$ cat src/rtl/qc_circulant_row_gen_pkg.sv
// ldpc_pkg: shared constants, types and helpers for the QC circulant row
// generator.
//   clog2       - ceiling log2, usable in parameter/localparam expressions
//   ROT_LEFT_C  - rotate-left direction selector (bit i -> bit (i+1) mod Z)
//   ROT_RIGHT_C - rotate-right direction selector
//   Z_DEFAULT   - default circulant size
//   state_t     - generator FSM state encoding
package ldpc_pkg;

  localparam int ROT_LEFT_C  = 1;
  localparam int ROT_RIGHT_C = 0;
  localparam int Z_DEFAULT   = 16;

  typedef enum logic {
    ST_IDLE = 1'b0,
    ST_RUN  = 1'b1
  } state_t;

  function automatic int clog2(input int n);
    int r;
    r = 0;
    for (int i = 0; i < 31; i++) begin
      if ((1 << i) < n) r = i + 1;
    end
    return r;
  endfunction

endpackage

$ cat src/rtl/qc_circulant_row_gen_if.sv
// Handshake bundle for qc_circulant_row_gen.
//   Load side : in_valid, in_ready, in_data[Z], in_offset[CW]
//   Row side  : out_valid, out_ready, out_data[Z], out_row[CW], out_last
// master = the block feeding loads and consuming rows; slave = the generator.
interface qc_circulant_row_gen_if
  import ldpc_pkg::*;
#(
  parameter int Z = Z_DEFAULT
) ();

  localparam int CW = clog2(Z);

  logic          in_valid;
  logic          in_ready;
  logic [Z-1:0]  in_data;
  logic [CW-1:0] in_offset;
  logic          out_valid;
  logic          out_ready;
  logic [Z-1:0]  out_data;
  logic [CW-1:0] out_row;
  logic          out_last;

  modport master (
    output in_valid, in_data, in_offset, out_ready,
    input  in_ready, out_valid, out_data, out_row, out_last
  );

  modport slave (
    input  in_valid, in_data, in_offset, out_ready,
    output in_ready, out_valid, out_data, out_row, out_last
  );

endinterface

$ cat src/rtl/qc_circulant_row_gen_barrel_rotator.sv
// barrel_rotator: combinational circular rotate of a Z-bit word by a CW-bit
// amount (amount must be < Z).
//   d   - input word
//   amt - rotate amount
//   q   - rotated word, direction selected by ROT_LEFT
// Built as log2 stages; stage k rotates by (2^k mod Z), so the stage amounts
// sum to amt and non-power-of-two Z works without a modulo on the datapath.
module barrel_rotator
  import ldpc_pkg::*;
#(
  parameter int Z        = Z_DEFAULT,
  parameter int ROT_LEFT = ROT_LEFT_C,
  localparam int CW      = clog2(Z)
) (
  input  logic [Z-1:0]  d,
  input  logic [CW-1:0] amt,
  output logic [Z-1:0]  q
);

  logic [Z-1:0] stage [0:CW];
  logic [Z-1:0] shifted [0:CW-1];

  assign stage[0] = d;

  for (genvar k = 0; k < CW; k++) begin : g_stage
    localparam int S = (1 << k) % Z;
    for (genvar i = 0; i < Z; i++) begin : g_bit
      localparam int DST = (ROT_LEFT != 0) ? ((i + S) % Z) : ((i + Z - S) % Z);
      assign shifted[k][DST] = stage[k][i];
    end
    assign stage[k+1] = amt[k] ? shifted[k] : stage[k];
  end

  assign q = stage[CW];

endmodule

$ cat src/rtl/qc_circulant_row_gen.sv
// qc_circulant_row_gen: emits NUM_ROWS consecutive rows of a quasi-cyclic
// circulant block. A load captures a base row pre-rotated by the circulant
// offset; each accepted beat rotates the row by one position.
//   clk   - clock, rising edge
//   rst_n - synchronous active-low reset
//   bus   - slave side of qc_circulant_row_gen_if (load and row handshakes)
//
// state   | meaning
// --------+---------------------------------------------------
// ST_IDLE | no burst active, out_valid=0, ready for a load
// ST_RUN  | row register valid, advancing on each accepted beat
module qc_circulant_row_gen
  import ldpc_pkg::*;
#(
  parameter int Z        = Z_DEFAULT,
  parameter int ROT_LEFT = ROT_LEFT_C,
  parameter int NUM_ROWS = Z
) (
  input  logic                clk,
  input  logic                rst_n,
  qc_circulant_row_gen_if.slave bus
);

  localparam int CW = clog2(Z);
  localparam logic [CW-1:0] LAST_ROW = CW'(NUM_ROWS - 1);

  state_t        state;
  logic [Z-1:0]  row_q;
  logic [CW-1:0] row_idx;

  logic          valid_w;
  logic          last_w;
  logic          ready_w;
  logic          load;
  logic          beat;
  logic [CW-1:0] eff_offset;
  logic [Z-1:0]  load_row;
  logic [Z-1:0]  next_row;

  assign valid_w = (state == ST_RUN);
  assign last_w  = valid_w && (row_idx == LAST_ROW);
  // A last beat frees the register in the same cycle, so a new burst can
  // follow without a bubble.
  assign ready_w = (state == ST_IDLE) || (valid_w && bus.out_ready && last_w);
  assign load    = bus.in_valid && ready_w;
  assign beat    = valid_w && bus.out_ready;

  // Offsets in [Z, 2^CW) fold back by one circulant period.
  always_comb begin
    eff_offset = bus.in_offset;
    if ({1'b0, bus.in_offset} >= (CW+1)'(Z)) eff_offset = bus.in_offset - CW'(Z);
  end

  barrel_rotator #(
    .Z        (Z),
    .ROT_LEFT (ROT_LEFT)
  ) u_rot (
    .d   (bus.in_data),
    .amt (eff_offset),
    .q   (load_row)
  );

  if (ROT_LEFT != 0) begin : g_step_left
    assign next_row = {row_q[Z-2:0], row_q[Z-1]};
  end else begin : g_step_right
    assign next_row = {row_q[0], row_q[Z-1:1]};
  end

  always_ff @(posedge clk) begin
    if (!rst_n) begin
      state   <= ST_IDLE;
      row_q   <= '0;
      row_idx <= '0;
    end else begin
      case (state)
        ST_IDLE: begin
          if (load) begin
            row_q   <= load_row;
            row_idx <= '0;
            state   <= ST_RUN;
          end
        end
        ST_RUN: begin
          if (load) begin
            row_q   <= load_row;
            row_idx <= '0;
          end else if (beat) begin
            if (last_w) begin
              state <= ST_IDLE;
            end else begin
              row_q   <= next_row;
              row_idx <= row_idx + CW'(1);
            end
          end
        end
        default: state <= ST_IDLE;
      endcase
    end
  end

  assign bus.in_ready  = ready_w;
  assign bus.out_valid = valid_w;
  assign bus.out_data  = row_q;
  assign bus.out_row   = row_idx;
  assign bus.out_last  = last_w;

endmodule

$ cat src/flat_wrapper.sv
// flat-port wrapper written by rule: the top's interface ports become plain ports
module qc_circulant_row_gen_flat import ldpc_pkg::*;
#(
  parameter int Z        = Z_DEFAULT,
  parameter int ROT_LEFT = ROT_LEFT_C,
  parameter int NUM_ROWS = Z
)
  (clk, rst_n, bus_in_valid, bus_in_data, bus_in_offset, bus_out_ready, bus_in_ready, bus_out_valid, bus_out_data, bus_out_row, bus_out_last);
  qc_circulant_row_gen_if #(.Z(Z)) bus_i ();
  input  logic clk;
  input  logic rst_n;
  input wire logic [$bits(bus_i.in_valid)-1:0] bus_in_valid;
  input wire logic [$bits(bus_i.in_data)-1:0] bus_in_data;
  input wire logic [$bits(bus_i.in_offset)-1:0] bus_in_offset;
  input wire logic [$bits(bus_i.out_ready)-1:0] bus_out_ready;
  output wire logic [$bits(bus_i.in_ready)-1:0] bus_in_ready;
  output wire logic [$bits(bus_i.out_valid)-1:0] bus_out_valid;
  output wire logic [$bits(bus_i.out_data)-1:0] bus_out_data;
  output wire logic [$bits(bus_i.out_row)-1:0] bus_out_row;
  output wire logic [$bits(bus_i.out_last)-1:0] bus_out_last;
  assign bus_i.in_valid = bus_in_valid;
  assign bus_i.in_data = bus_in_data;
  assign bus_i.in_offset = bus_in_offset;
  assign bus_i.out_ready = bus_out_ready;
  assign bus_in_ready = bus_i.in_ready;
  assign bus_out_valid = bus_i.out_valid;
  assign bus_out_data = bus_i.out_data;
  assign bus_out_row = bus_i.out_row;
  assign bus_out_last = bus_i.out_last;
  qc_circulant_row_gen #(.Z(Z), .ROT_LEFT(ROT_LEFT), .NUM_ROWS(NUM_ROWS)) u_core (.clk(clk), .rst_n(rst_n), .bus(bus_i));
endmodule
$ cat config.mk
export PLATFORM = asap7
export DESIGN_NAME = qc_circulant_row_gen_flat
export DESIGN_NICKNAME = d
export VERILOG_FILES = /design/src/rtl/qc_circulant_row_gen_pkg.sv /design/src/rtl/qc_circulant_row_gen_if.sv /design/src/rtl/qc_circulant_row_gen_barrel_rotator.sv /design/src/rtl/qc_circulant_row_gen.sv /design/src/flat_wrapper.sv
export SDC_FILE = /design/constraint.sdc
export NUM_CORES = 1
export LEC_CHECK = 0
export ABC_AREA = 1
export BUFFER_PORTS_ARGS = -buffer_cell BUFx2_ASAP7_75t_R
export CAP_MARGIN = 20
export CORE_MARGIN = 2
export CORE_UTILIZATION = 46
export CORNER = TC
export CTS_CLUSTER_SIZE = 10
export DETAILED_ROUTE_END_ITERATION = 10
export PLACE_DENSITY = 0.69
export SETUP_SLACK_MARGIN = 50.0
export SYNTH_ARGS = -nofsm -noshare
export SYNTH_HDL_FRONTEND = slang
export SYNTH_HIERARCHICAL = 1
export SYNTH_MINIMUM_KEEP_SIZE = 0
export SYNTH_SLANG_ARGS = --single-unit
$ cat constraint.sdc
# times in ps, capacitances in fF
create_clock -name clk -period 480 [get_ports clk]
set_input_delay 72 -clock clk [delete_from_list [all_inputs] [get_ports clk]]
set_output_delay 72 -clock clk [all_outputs]
set_load 5 [all_outputs]
* Yosys cells after proc, flatten, opt, wreduce, memory -nomap -nowiden
Index checks and enable logic that the tools add are counted.
W data, S select, Z words.
** Word-level totals
- Bits in registers :: 21
- Bits in latches :: 0
- RAM bits :: 0
- Memory bits (read-only) :: 0
- Bits of input ports :: 24
- Output and inout bits :: 23
- Logic and storage cells :: 34
- Memories kept :: 0
** Cells by class
- Add/subtract/negate cells :: 1
- Multiply operators :: 0
- Div/mod/pow operators :: 0
- $lt $le $gt $ge :: 0
- Eq/ne operators :: 4
- Shift operators :: 0
- Multiplexer cells :: 19
- Bitwise logic cells :: 1
- Reductions and logical operators :: 6
** Operators by type and width (count)
- $mux W16 :: 8
- $pmux W16 S2 :: 1
- $mux W4 :: 4
- $pmux W4 S2 :: 1
- $ne A3 B3 Y1 const B :: 2
- $add A4 B1 Y4 const B :: 1
- $eq A4 B4 Y1 const B :: 1
- $logic_and A1 B1 Y1 :: 4
- $mux W1 :: 4
- $reduce_and A3 Y1 :: 1
- $ne A2 B1 Y1 const B :: 1
- $pmux W1 S2 :: 1
- $logic_or A1 B1 Y1 :: 1
- $not A1 Y1 :: 1

* Depth between registers and ports, before layout
Gate-level depths: netlist of run 1.
- Word-level depth :: 7
- Gate-level depth with buffers :: 9
- Mapped depth without buffers :: 8

* Cells and area by module
The synthesis of run 1 kept the hierarchy.
** Modules (own cells, without submodules)
- barrel_rotator :: instances 1, cells each 175, area an instance 19.085 um^2
- qc_circulant_row_gen :: instances 1, cells each 145, area an instance 17.744 um^2

* Worst setup path after synthesis of run 1
Ideal clock, no wire load.
- Kind :: register -> register
- From :: reg u_core.row_idx[1] (netlist: u_core/bus.out_row[1])
- To :: reg u_core.row_q[10] (netlist: u_core/bus.out_data[10])
- Library setup time :: 20.7 ps
- Data arrival time :: 249.9 ps
- Setup slack :: 209.4 ps
- Cell stages (with the launch flop) :: 8
- Buffers on the path :: 1
- Period minus slack after synthesis :: 270.6 ps
- Path through :: DFFHQNx1 > NOR2x2 > NAND2x2 > AOI21x1 > AOI21x1 > BUFx6f > AOI21x1 > AOI21x1
** Between the ends
- Cells in the longest elaborated chain, start to end :: 7
** RTL lines
- from (decl) :: line qc_circulant_row_gen.sv:29 : logic [CW-1:0] row_idx;
- from (signal assigned) :: line qc_circulant_row_gen.sv:92 : row_idx <= row_idx + CW'(1);
- $eq A4 B4 Y1 * :: line qc_circulant_row_gen.sv:41 : assign last_w = valid_w && (row_idx == LAST_ROW);
- $logic_and A1 B1 Y1 * :: line qc_circulant_row_gen.sv:41
- $logic_and A1 B1 Y1 * :: line qc_circulant_row_gen.sv:44 : assign ready_w = (state == ST_IDLE) || (valid_w && bus.out_ready && last_w);
- $logic_or A1 B1 Y1 * :: line qc_circulant_row_gen.sv:44
- net bus_in_ready :: line flat_wrapper.sv:16 : output wire logic [$bits(bus_i.in_ready)-1:0] bus_in_ready;
- $logic_and A1 B1 Y1 * :: line qc_circulant_row_gen.sv:45 : assign load = bus.in_valid && ready_w;
- $ne A3 B3 Y1 (no source line) (tied with other cells)
- $reduce_and A3 Y1 (no source line) / $pmux W16 S2 (equally long branches)
- to (signal assigned) :: line qc_circulant_row_gen.sv:78 : row_q <= load_row;
- to (signal assigned) :: line qc_circulant_row_gen.sv:85 : row_q <= load_row;
- to (signal assigned) :: line qc_circulant_row_gen.sv:91 : row_q <= next_row;
- to (decl) :: line qc_circulant_row_gen.sv:28 : logic [Z-1:0] row_q;
Mark *: on every way through the listed nets, which the timed path passes. The rest lies on a longest branch.
A chain may end at the register's enable or synchronous reset.

* Worst setup path after layout of run 1
- From :: reg u_core.state (netlist: u_core/bus.out_valid)
- To :: out bus_in_ready
** Between the ends
- Cells in the longest elaborated chain, start to end :: 3
** RTL lines
- from (decl) :: line qc_circulant_row_gen.sv:27 : state_t state;
- from (signal assigned) :: line qc_circulant_row_gen.sv:71 : state <= ST_IDLE;
- from (signal assigned) :: line qc_circulant_row_gen.sv:80 : state <= ST_RUN;
- from (signal assigned) :: line qc_circulant_row_gen.sv:89 : state <= ST_IDLE;
- $logic_and A1 B1 Y1, on equally long branches :: line qc_circulant_row_gen.sv:44, qc_circulant_row_gen.sv:41
- $logic_and A1 B1 Y1 :: line qc_circulant_row_gen.sv:44
- $logic_or A1 B1 Y1 * :: line qc_circulant_row_gen.sv:44
- to (decl) :: line flat_wrapper.sv:16
Mark *: on every way between the ends. The rest lies on a longest branch, timed or not.

==> qor.yml, run 1 <==
detailed_routing:
  drcViolationCount: 0
  wl_m3_um: 340
  wl_m2_um: 312
  detail-route-antenna-nets: 0
  avgRoutedWirePerCell_um: 1.779
  drt_iter0_drc: 58
  routed.top_layer: "M5"
  num_vias: 2721
  firstDrtPassIters: 3
  routed_wl_um: 742
  vias_per_cell: 6.525
  wl_m4_um: 67
critical_path:
  critPathTopFamily: "buffers and inverters"
  end_kind: "primary output"
  crit_required_ps: 408
  start_kind: "flip-flop"
  crit_buf_inv: 3
  cp.arrival_ps: 253
  critical_path.slowest_cell: "DFFHQNx1"
  crit_fanout: 18
  worstSetupPathType: "reg2out"
  cpPeakStageDelay_ps: 76
  crit_chain: "BUFx3 > INVx4 > AOI21x1 > BUFx2"
layout:
  drive_gt1_share_pct: 25.21
  area_growth_syn_to_layout_pct: 9.145
  nNetsFinal: 378
  diodes: 0
  final_cell_area_um2: 40.20
  post-route-util_pct: 52.53
global_route:
  grt_max_degree: 33
  overflow: 0
  grt_pass1_vias: 2609
  grt_pass1_wl_um: 1264
  track_usage_pct: 5.572
place:
  io_buffers: 46
  place.gp.congestion: 0.5522
  dpl-instance-area_um2: 39.77
  hpwlAfterDp_um: 642
die:
  dieHeight_um: 12.95
  start_util_pct: 48.13
  die_area_um2: 167.6
  fp.coreArea_um2: 76.52
  rows: 32
  io_pins: 47
  fp.dieW_um: 12.95
sta:
  finalSetupTns_ps: 0
  fin_crit_ps: 324.7
  slew_violations: 0
  hold_viol_final: 0
  setup_viol: 0
  clock_skew_ps: 5.106
  whs_ps: 40.70
  max_slew_margin_pct: 43.43
  timing.final.crit_share_pct: 67.64
  rsz0062_at_grt: "no"
  max_freq_mhz: 3080
  worst_pin_slew_ps: 181.0
clock_tree:
  cts.sinks: 21
  cts_buffers: 3
  ctsResizeCount: 0
  ctsHoldBuffers: 0
  clk_latency_ps: 49
  cts_tree: "done"
  htreeDepth: 1
  clock_path_buffers: 2
  postCtsSetupBuffers: 0
  cts-root-buf: "BUFx2"
  clk_pin_slew_ps: 39
run:
  drv_cap: 0
power:
  vdd_ir_drop_max_v: 0.001019
  power_leakage_nw: 29.98
  powerDensity_nw_per_um2: 4657
yosys:
  synth_nets: 344
  ys_ff_latch: 21
  synth.distinct_cells: 22
  avgSynthCellArea_um2: 0.1151
  synthesis.area_um2: 36.83
  yosysWarnings: 34
  ys_seq_area_share_pct: 16.63
  synthCells: 320
run_status:
  status: "finished clean"
hold_path:
  hold_path.class: "in2reg"
==> power breakdown <==
group | switching [mW] | total [mW] | internal [mW]
Combinational | 0.0636 | 0.0944 | 0.0308
Sequential | 0.00309 | 0.0611 | 0.0580
Clock | 0.0165 | 0.0317 | 0.0152
==> cells in the mapped netlist <==
master    count  area share (%)
INVx1        42             5.0
BUFx2         5            0.99
AO21x1       18             4.3
AND2x2       16             3.8
INVx2         1            0.16
BUFx4f        1            0.32
BUFx4         1            0.28
AND3x1        2            0.48
BUFx6f        7             2.8
NOR3x1        1            0.44
INVx8         1            0.40
NAND2x2      15             5.9
BUFx12f       3             2.1
OAI21x1      84              27
NAND2x1       6             1.4
AOI21x1      69              22
INVx3         1            0.20
INVx4         1            0.24
DFFHQNx1     21              17
NOR2x2        1            0.40
BUFx3         3            0.71
NOR2x1       21             5.0
==> cells in the final DEF (no fill, tap or decap), drive strengths merged <==
cell,n
AND2,16
AND3,2
NOR2,22
NAND2,21
NOR3,1
DFFHQN,21
OAI21,84
AOI21,69
BUF,53
AO21,18
INV,46
==> worst reg2reg max path, stage delays in order (launching register included) <==
cell and delay (ps):
DFFHQNx1 73, NOR2x2 28, AOI21x1 25, OAI21x1 77, BUFx6f 52, AOI21x1 24, AOI21x1 15
==> layer usage <==
layer | global-route usage (%) | vias up
M1 | - | 1133
M6 | 0 | 0
M5 | 1.170 | 0
M2 | 13.66 | 1482
M4 | 1.904 | 18
M3 | 10.35 | 88
M7 | 0 | -
==> registers in the layout, indices dropped and copies added (netlist names) <==
| register | count |
|---|---|
| u_core/bus.out_data | 16 |
| u_core/bus.out_row | 4 |
| u_core/bus.out_valid | 1 |
==> layout make-up <==
type | instances | area (um2)
clock buffers | 4 | 0.4228
fillers | 456 | 36.32
inverters | 46 | 2.202
multi-input cells | 233 | 25.85
flip-flops and latches | 21 | 6.124
well taps | 64 | 1.866
repair buffers | 49 | 3.732
==> kinds of logic after synthesis <==
group,share of synthesized area [%]
AOI/OAI and AO/OA,52.73
buffers and inverters,13.18
and+or+nand+nor,17.46
DFF,16.63
==> per-stage QoR <==
stage               worst slack [ps]  power, mW  std cells
floorplan                      209.4     0.1463        320
global placement               162.3     0.1576        412
detailed placement             161.0     0.1586        413
CTS                            153.0     0.1884        417
global route                   142.9     0.1947        417
finish                         155.3     0.1872        417
==> worst paths after layout <==
| kind | start | cells past startpoint | endpoint | slack [ps] |
|---|---|---|---|---|
| worst min register to register | u_core/bus.out_data[11] | 2 | u_core/bus.out_data[11] | 65 |
| worst max-delay path | u_core/bus.out_valid | 4 | bus_in_ready | 155 |
| worst max register to register | u_core/bus.out_row[1] | 6 | u_core/bus.out_data[9] | 174 |
| worst min-delay path | rst_n | 2 | u_core/bus.out_row[0] | 41 |
(Power assumes the default switching activity.)
==> run 2: changes to the inputs <==
==> constraint.sdc (replaced) <==
# times in ps, capacitances in fF
create_clock -name clk -period 305 [get_ports clk]
set_input_delay 45.75 -clock clk [delete_from_list [all_inputs] [get_ports clk]]
set_output_delay 45.75 -clock clk [all_outputs]
set_load 5 [all_outputs]
==> run 2 against run 1 <==
Compared with the run above:
- die area unchanged
- utilization up 1.8 points
- final area up 3.4%
- global-route usage up 0.15 points
- sequential share of layout area down 0.46 points
- worst hold slack worse by 27 ps
- clock skew down 1.3 ps
- clock-buffer cell count unchanged
- via count up 2.7%
- register-to-register slack worse by 120 ps
- clock power up 25%
- first-iteration DRC count down 45%
==> qor.yml, run 2 (same netlist as run 1, synthesis figures left out) <==
place:
  io_buffers: 46
  place_ws_ps: 27.44
  place.gp.congestion: 0.5752
  hpwlAfterDp_um: 655.6
  place_inst: 421
layout:
  area_growth_syn_to_layout_pct: 12.83
  drive_gt1_share_pct: 28.92
  post-route-util_pct: 54.31
  layout_commonest_cell: "OAI21x1"
  instances_no_fill: 434
  diodes: 0
  largest_reg_flops: 16
  nNetsFinal: 395
  final_cell_mix: "OAI21x1 (84), AOI21x1 (69), BUFx2 (49), INVx1 (42), NOR2x1 (21)"
power:
  powerDensity_nw_per_um2: 6955
  vdd_ir_drop_max_v: 0.001710
  power_leakage_nw: 32.07
  power_mw: 0.2890
run:
  drv_cap: 0
die:
  rows: 32
  fp.coreArea_um2: 76.52
  start_util_pct: 48.13
  fp.dieW_um: 12.95
  dieHeight_um: 12.95
  die_area_um2: 167.6
  io_pins: 47
critical_path:
  cp.arrival_ps: 286
  cp-startpoint: "u_core/bus.out_valid"
  crit_fanout: 22
  end_kind: "flip-flop"
  start_kind: "flip-flop"
  crit_required_ps: 342
  rr_startpoint: "u_core/bus.out_valid"
  worstSetupPathType: "reg2reg"
sta:
  fin_crit_ps: 249.2
  setup_slack_ps: 55.85
  setup_viol: 0
  max_freq_mhz: 4014
  timing.final.crit_share_pct: 81.69
  worst_pin_slew_ps: 131.6
  slew_violations: 0
  hold_viol_final: 0
  max_slew_margin_pct: 58.87
  finalSetupTns_ps: 0
  rsz0062_at_grt: "yes"
  clock_skew_ps: 3.807
clock_tree:
  cts-root-buf: "BUFx2"
  ctsHoldBuffers: 0
  cts.sinks: 21
  htreeDepth: 1
  cts_tree: "done"
  clock_path_buffers: 2
  clk_latency_ps: 49
  cts_buffers: 3
  clk_pin_slew_ps: 38
global_route:
  overflow: 0
  track_usage_pct: 5.717
  grt_max_degree: 23
  grt_pass1_wl_um: 1273
  grt_pass1_vias: 2625
detailed_routing:
  num_vias: 2794
  routed_wl_um: 775
  vias_per_cell: 6.438
  avgRoutedWirePerCell_um: 1.786
  detail-route-antenna-nets: 0
  firstDrtPassIters: 2
  drt_iter0_drc: 32
  drcViolationCount: 0
hold_path:
  min_from: "rst_n"
  hold_path.class: "in2reg"
run_status:
  status: "finished clean"
==> run 2: repair_timing <==
item | in CTS | in global routing
setup buffers | 6 | 3
hold endpoints to repair | 0 | 0
gates resized for setup | 2 | 1
pin swaps | 1 | 2
endpoints found under the setup margin | 22 | 6
==> run 2: area by class of cell <==
class                           count  area (um2)
Tap cell                           64       1.866
Multi-Input combinational cell    233       25.85
Timing Repair Buffer               66       5.205
Clock buffer                        4      0.2916
Inverter                           46       2.202
Sequential cell                    21       6.138
Fill cell                         446       34.96
==> run 2: path summary, 6_finish.rpt <==
check                                          endpoint  slack (ps)  depth (start not counted)
worst min register to register   u_core/bus.out_data[2]          65                          2
worst max-delay path            u_core/bus.out_data[12]          56                          6
worst max register to register  u_core/bus.out_data[12]          56                          6
worst min-delay path              u_core/bus.out_row[0]          13                          2
==> run 2: worst max-delay path, cell delays in order, from the launching register on <==
cell and delay [ps]:
DFFHQNx2 70, BUFx3 31, AOI21x1 25, OAI21x1 16, BUFx3 43, AO21x1 36, AOI21x1 13
==> run 2: metrics by stage <==
stage	instance area, um2	hold WS [ps]
after detailed placement	40.42	66.25
after global routing	41.55	12.16
after floorplan	36.83	48.31
final	41.55	13.37
after CTS	41.26	12.79
after global placement	40.42	66.04
==> run 2: routing by layer <==
layer	up-vias	wire length, um	share of wire (%)	track usage, %
M6	0	0	0	0
M2	1502	306	39	13.19
M4	20	80	10	2.261
M3	105	361	47	10.89
M7	-	0	0	0
M1	1167	-	-	-
M5	0	26	3.4	1.463
==> run 2: power breakdown <==
group          total [mW]  internal, mW  switching, mW
registers          0.0957        0.0914        0.00429
clock network      0.0396        0.0134         0.0262
logic               0.154        0.0515          0.102
==> run 3: changes to the inputs <==
--- a/config.mk
+++ b/config.mk
@@ -13,7 +13,7 @@
 export CORNER = TC
 export CTS_CLUSTER_SIZE = 10
 export DETAILED_ROUTE_END_ITERATION = 10
-export PLACE_DENSITY = 0.69
+export PLACE_DENSITY = 0.71
 export SETUP_SLACK_MARGIN = 50.0
 export SYNTH_ARGS = -nofsm -noshare
 export SYNTH_HDL_FRONTEND = slang
==> constraint.sdc (replaced) <==
# times in ps, capacitances in fF
create_clock -name clk -period 210 [get_ports clk]
set_input_delay 31.5 -clock clk [delete_from_list [all_inputs] [get_ports clk]]
set_output_delay 31.5 -clock clk [all_outputs]
set_load 5 [all_outputs]
==> run 3 against run 2 <==
Compared with the run above:
- the run now ends with setup timing unresolved
- critical path depth unchanged
- clock power up 42%
- sequential power up 46%
- first-iteration DRC count up 69%
- final area up 16%
- worst hold slack worse by 1.3 ps
- die area unchanged
- largest cell class unchanged
- highest routed layer unchanged
==> qor.yml, run 3 (same netlist as run 1, synthesis figures left out) <==
detailed_routing:
  detail-route-antenna-nets: 0
  avgRoutedWirePerCell_um: 1.762
  routed_wl_um: 851
  vias_per_cell: 6.313
  drcViolationCount: 0
  drt_iter0_drc: 54
  firstDrtPassIters: 3
  num_vias: 3049
place:
  io_buffers: 46
  place.gp.congestion: 0.5585
  hpwlAfterDp_um: 661
  place_inst: 437
sta:
  setup_slack_ps: -46.91
  clock_skew_ps: 4.150
  setup_viol: 24
  hold_viol_final: 0
  worst_pin_slew_ps: 126.1
  max_slew_margin_pct: 60.58
  timing.final.crit_share_pct: 122.3
  rsz0062_at_grt: "yes"
  slew_violations: 0
  max_freq_mhz: 3892
  finalSetupTns_ps: -775.0
  fin_crit_ps: 256.9
critical_path:
  cp.arrival_ps: 225
  crit_chain: "NOR2x2 > BUFx6f > NAND2x2 > AOI21x1 > BUFx3 > BUFx6f"
  critical_path.slowest_cell: "DFFHQNx1"
  crit_top_cell: "BUFx6f"
  worstSetupPathType: "reg2out"
  crit_required_ps: 179
  start_kind: "flip-flop"
  cpPeakStageDelay_ps: 68
  crit_fanout: 2
  end_kind: "primary output"
die:
  fp.coreArea_um2: 76.52
  die_area_um2: 167.6
  start_util_pct: 48.13
  fp.dieW_um: 12.95
  dieHeight_um: 12.95
  rows: 32
  io_pins: 47
run_status:
  violations: "setup timing"
  status: "finished with violations"
layout:
  diodes: 0
  area_growth_syn_to_layout_pct: 30.92
  drive_gt1_share_pct: 39.38
  largest_reg_flops: 16
  layout_commonest_cell: "OAI21x1"
  final_cell_mix: "OAI21x1 (84), AOI21x1 (69), BUFx3 (61), INVx1 (32), BUFx2 (28)"
  instances_no_fill: 483
  nNetsFinal: 444
  fillers: 383
global_route:
  grt_pass1_vias: 2827
  grt_max_degree: 27
  grt_pass1_wl_um: 1366
  track_usage_pct: 6.057
  overflow: 0
power:
  powerDensity_nw_per_um2: 9860
  vdd_ir_drop_max_v: 0.002919
  power_leakage_nw: 44.28
hold_path:
  hold_path.class: "in2reg"
clock_tree:
  cts.sinks: 21
  clock_path_buffers: 2
  cts_buffers: 3
  cts_tree: "done"
  htreeDepth: 1
  clk_latency_ps: 48
  clk_pin_slew_ps: 37
  cts-root-buf: "BUFx2"
run:
  drv_cap: 0
[run 3: layout make-up]
cell class	instances	area [um2]	share of cell area, %
clock buffers	4	0.2916	0.6048
inverters	46	2.391	4.959
multi-input cells	233	25.85	53.61
flip-flops and latches	21	6.124	12.70
well taps	64	1.866	3.871
repair buffers	115	11.69	24.25
[run 3: through the flow]
step	hold WS [ps]	instance area [um2]	setup slack (ps)	total power [mW]	util [%]
after global placement	57.71	42.63	-18.48	0.3752	55.72
final	12.04	48.22	-46.91	0.4754	63.01
after CTS	10.56	46.76	-43.51	0.4613	61.11
after global routing	12.31	48.22	-54.71	0.4920	63.01
after detailed placement	57.86	42.63	-19.73	0.3770	55.72
after floorplan	33.35	36.90	-59.84	0.3354	-
[run 3: worst max-delay path: cells and delay by family, from the launching register on]
kind	cells	cell delay, ps
buf+inv	3	62
flops	1	68
simple gates	2	31
compound gates	1	14
[run 3: power breakdown]
| part | internal (mW) | switching (mW) |
|---|---|---|
| Combinational | 0.119 | 0.160 |
| Clock | 0.0195 | 0.0369 |
| Sequential | 0.133 | 0.00720 |
| Total | 0.271 | 0.204 |
[run 3: timing repair]
action	in CTS	in global routing
gates cloned	2	2
hold endpoints to repair	2	0
pin swaps	13	5
resized for setup	65	10
hold buffers	1	0
endpoints found under the setup margin	44	44
setup buffers	26	11
[run 3: per-layer routing]
metal  wire, um  global-route usage, %  vias to the layer above
M6            0                      0                        0
M4           76                  1.999                       20
M3          417                  12.03                      128
M7            0                      0                        -
M5           23                  1.243                        0
M1            -                      -                     1265
M2          332                  14.02                     1636
[run 3: worst paths after layout]
check	from	end	slack [ps]	depth (start not counted)
setup reg to reg	u_core/bus.out_row[1]	u_core/bus.out_data[15]	-41	8
hold / removal	bus_in_valid	u_core/bus.out_valid	12	3
setup / recovery	u_core/bus.out_row[1]	bus_in_ready	-47	6
hold reg to reg	u_core/bus.out_data[7]	u_core/bus.out_data[7]	65	2
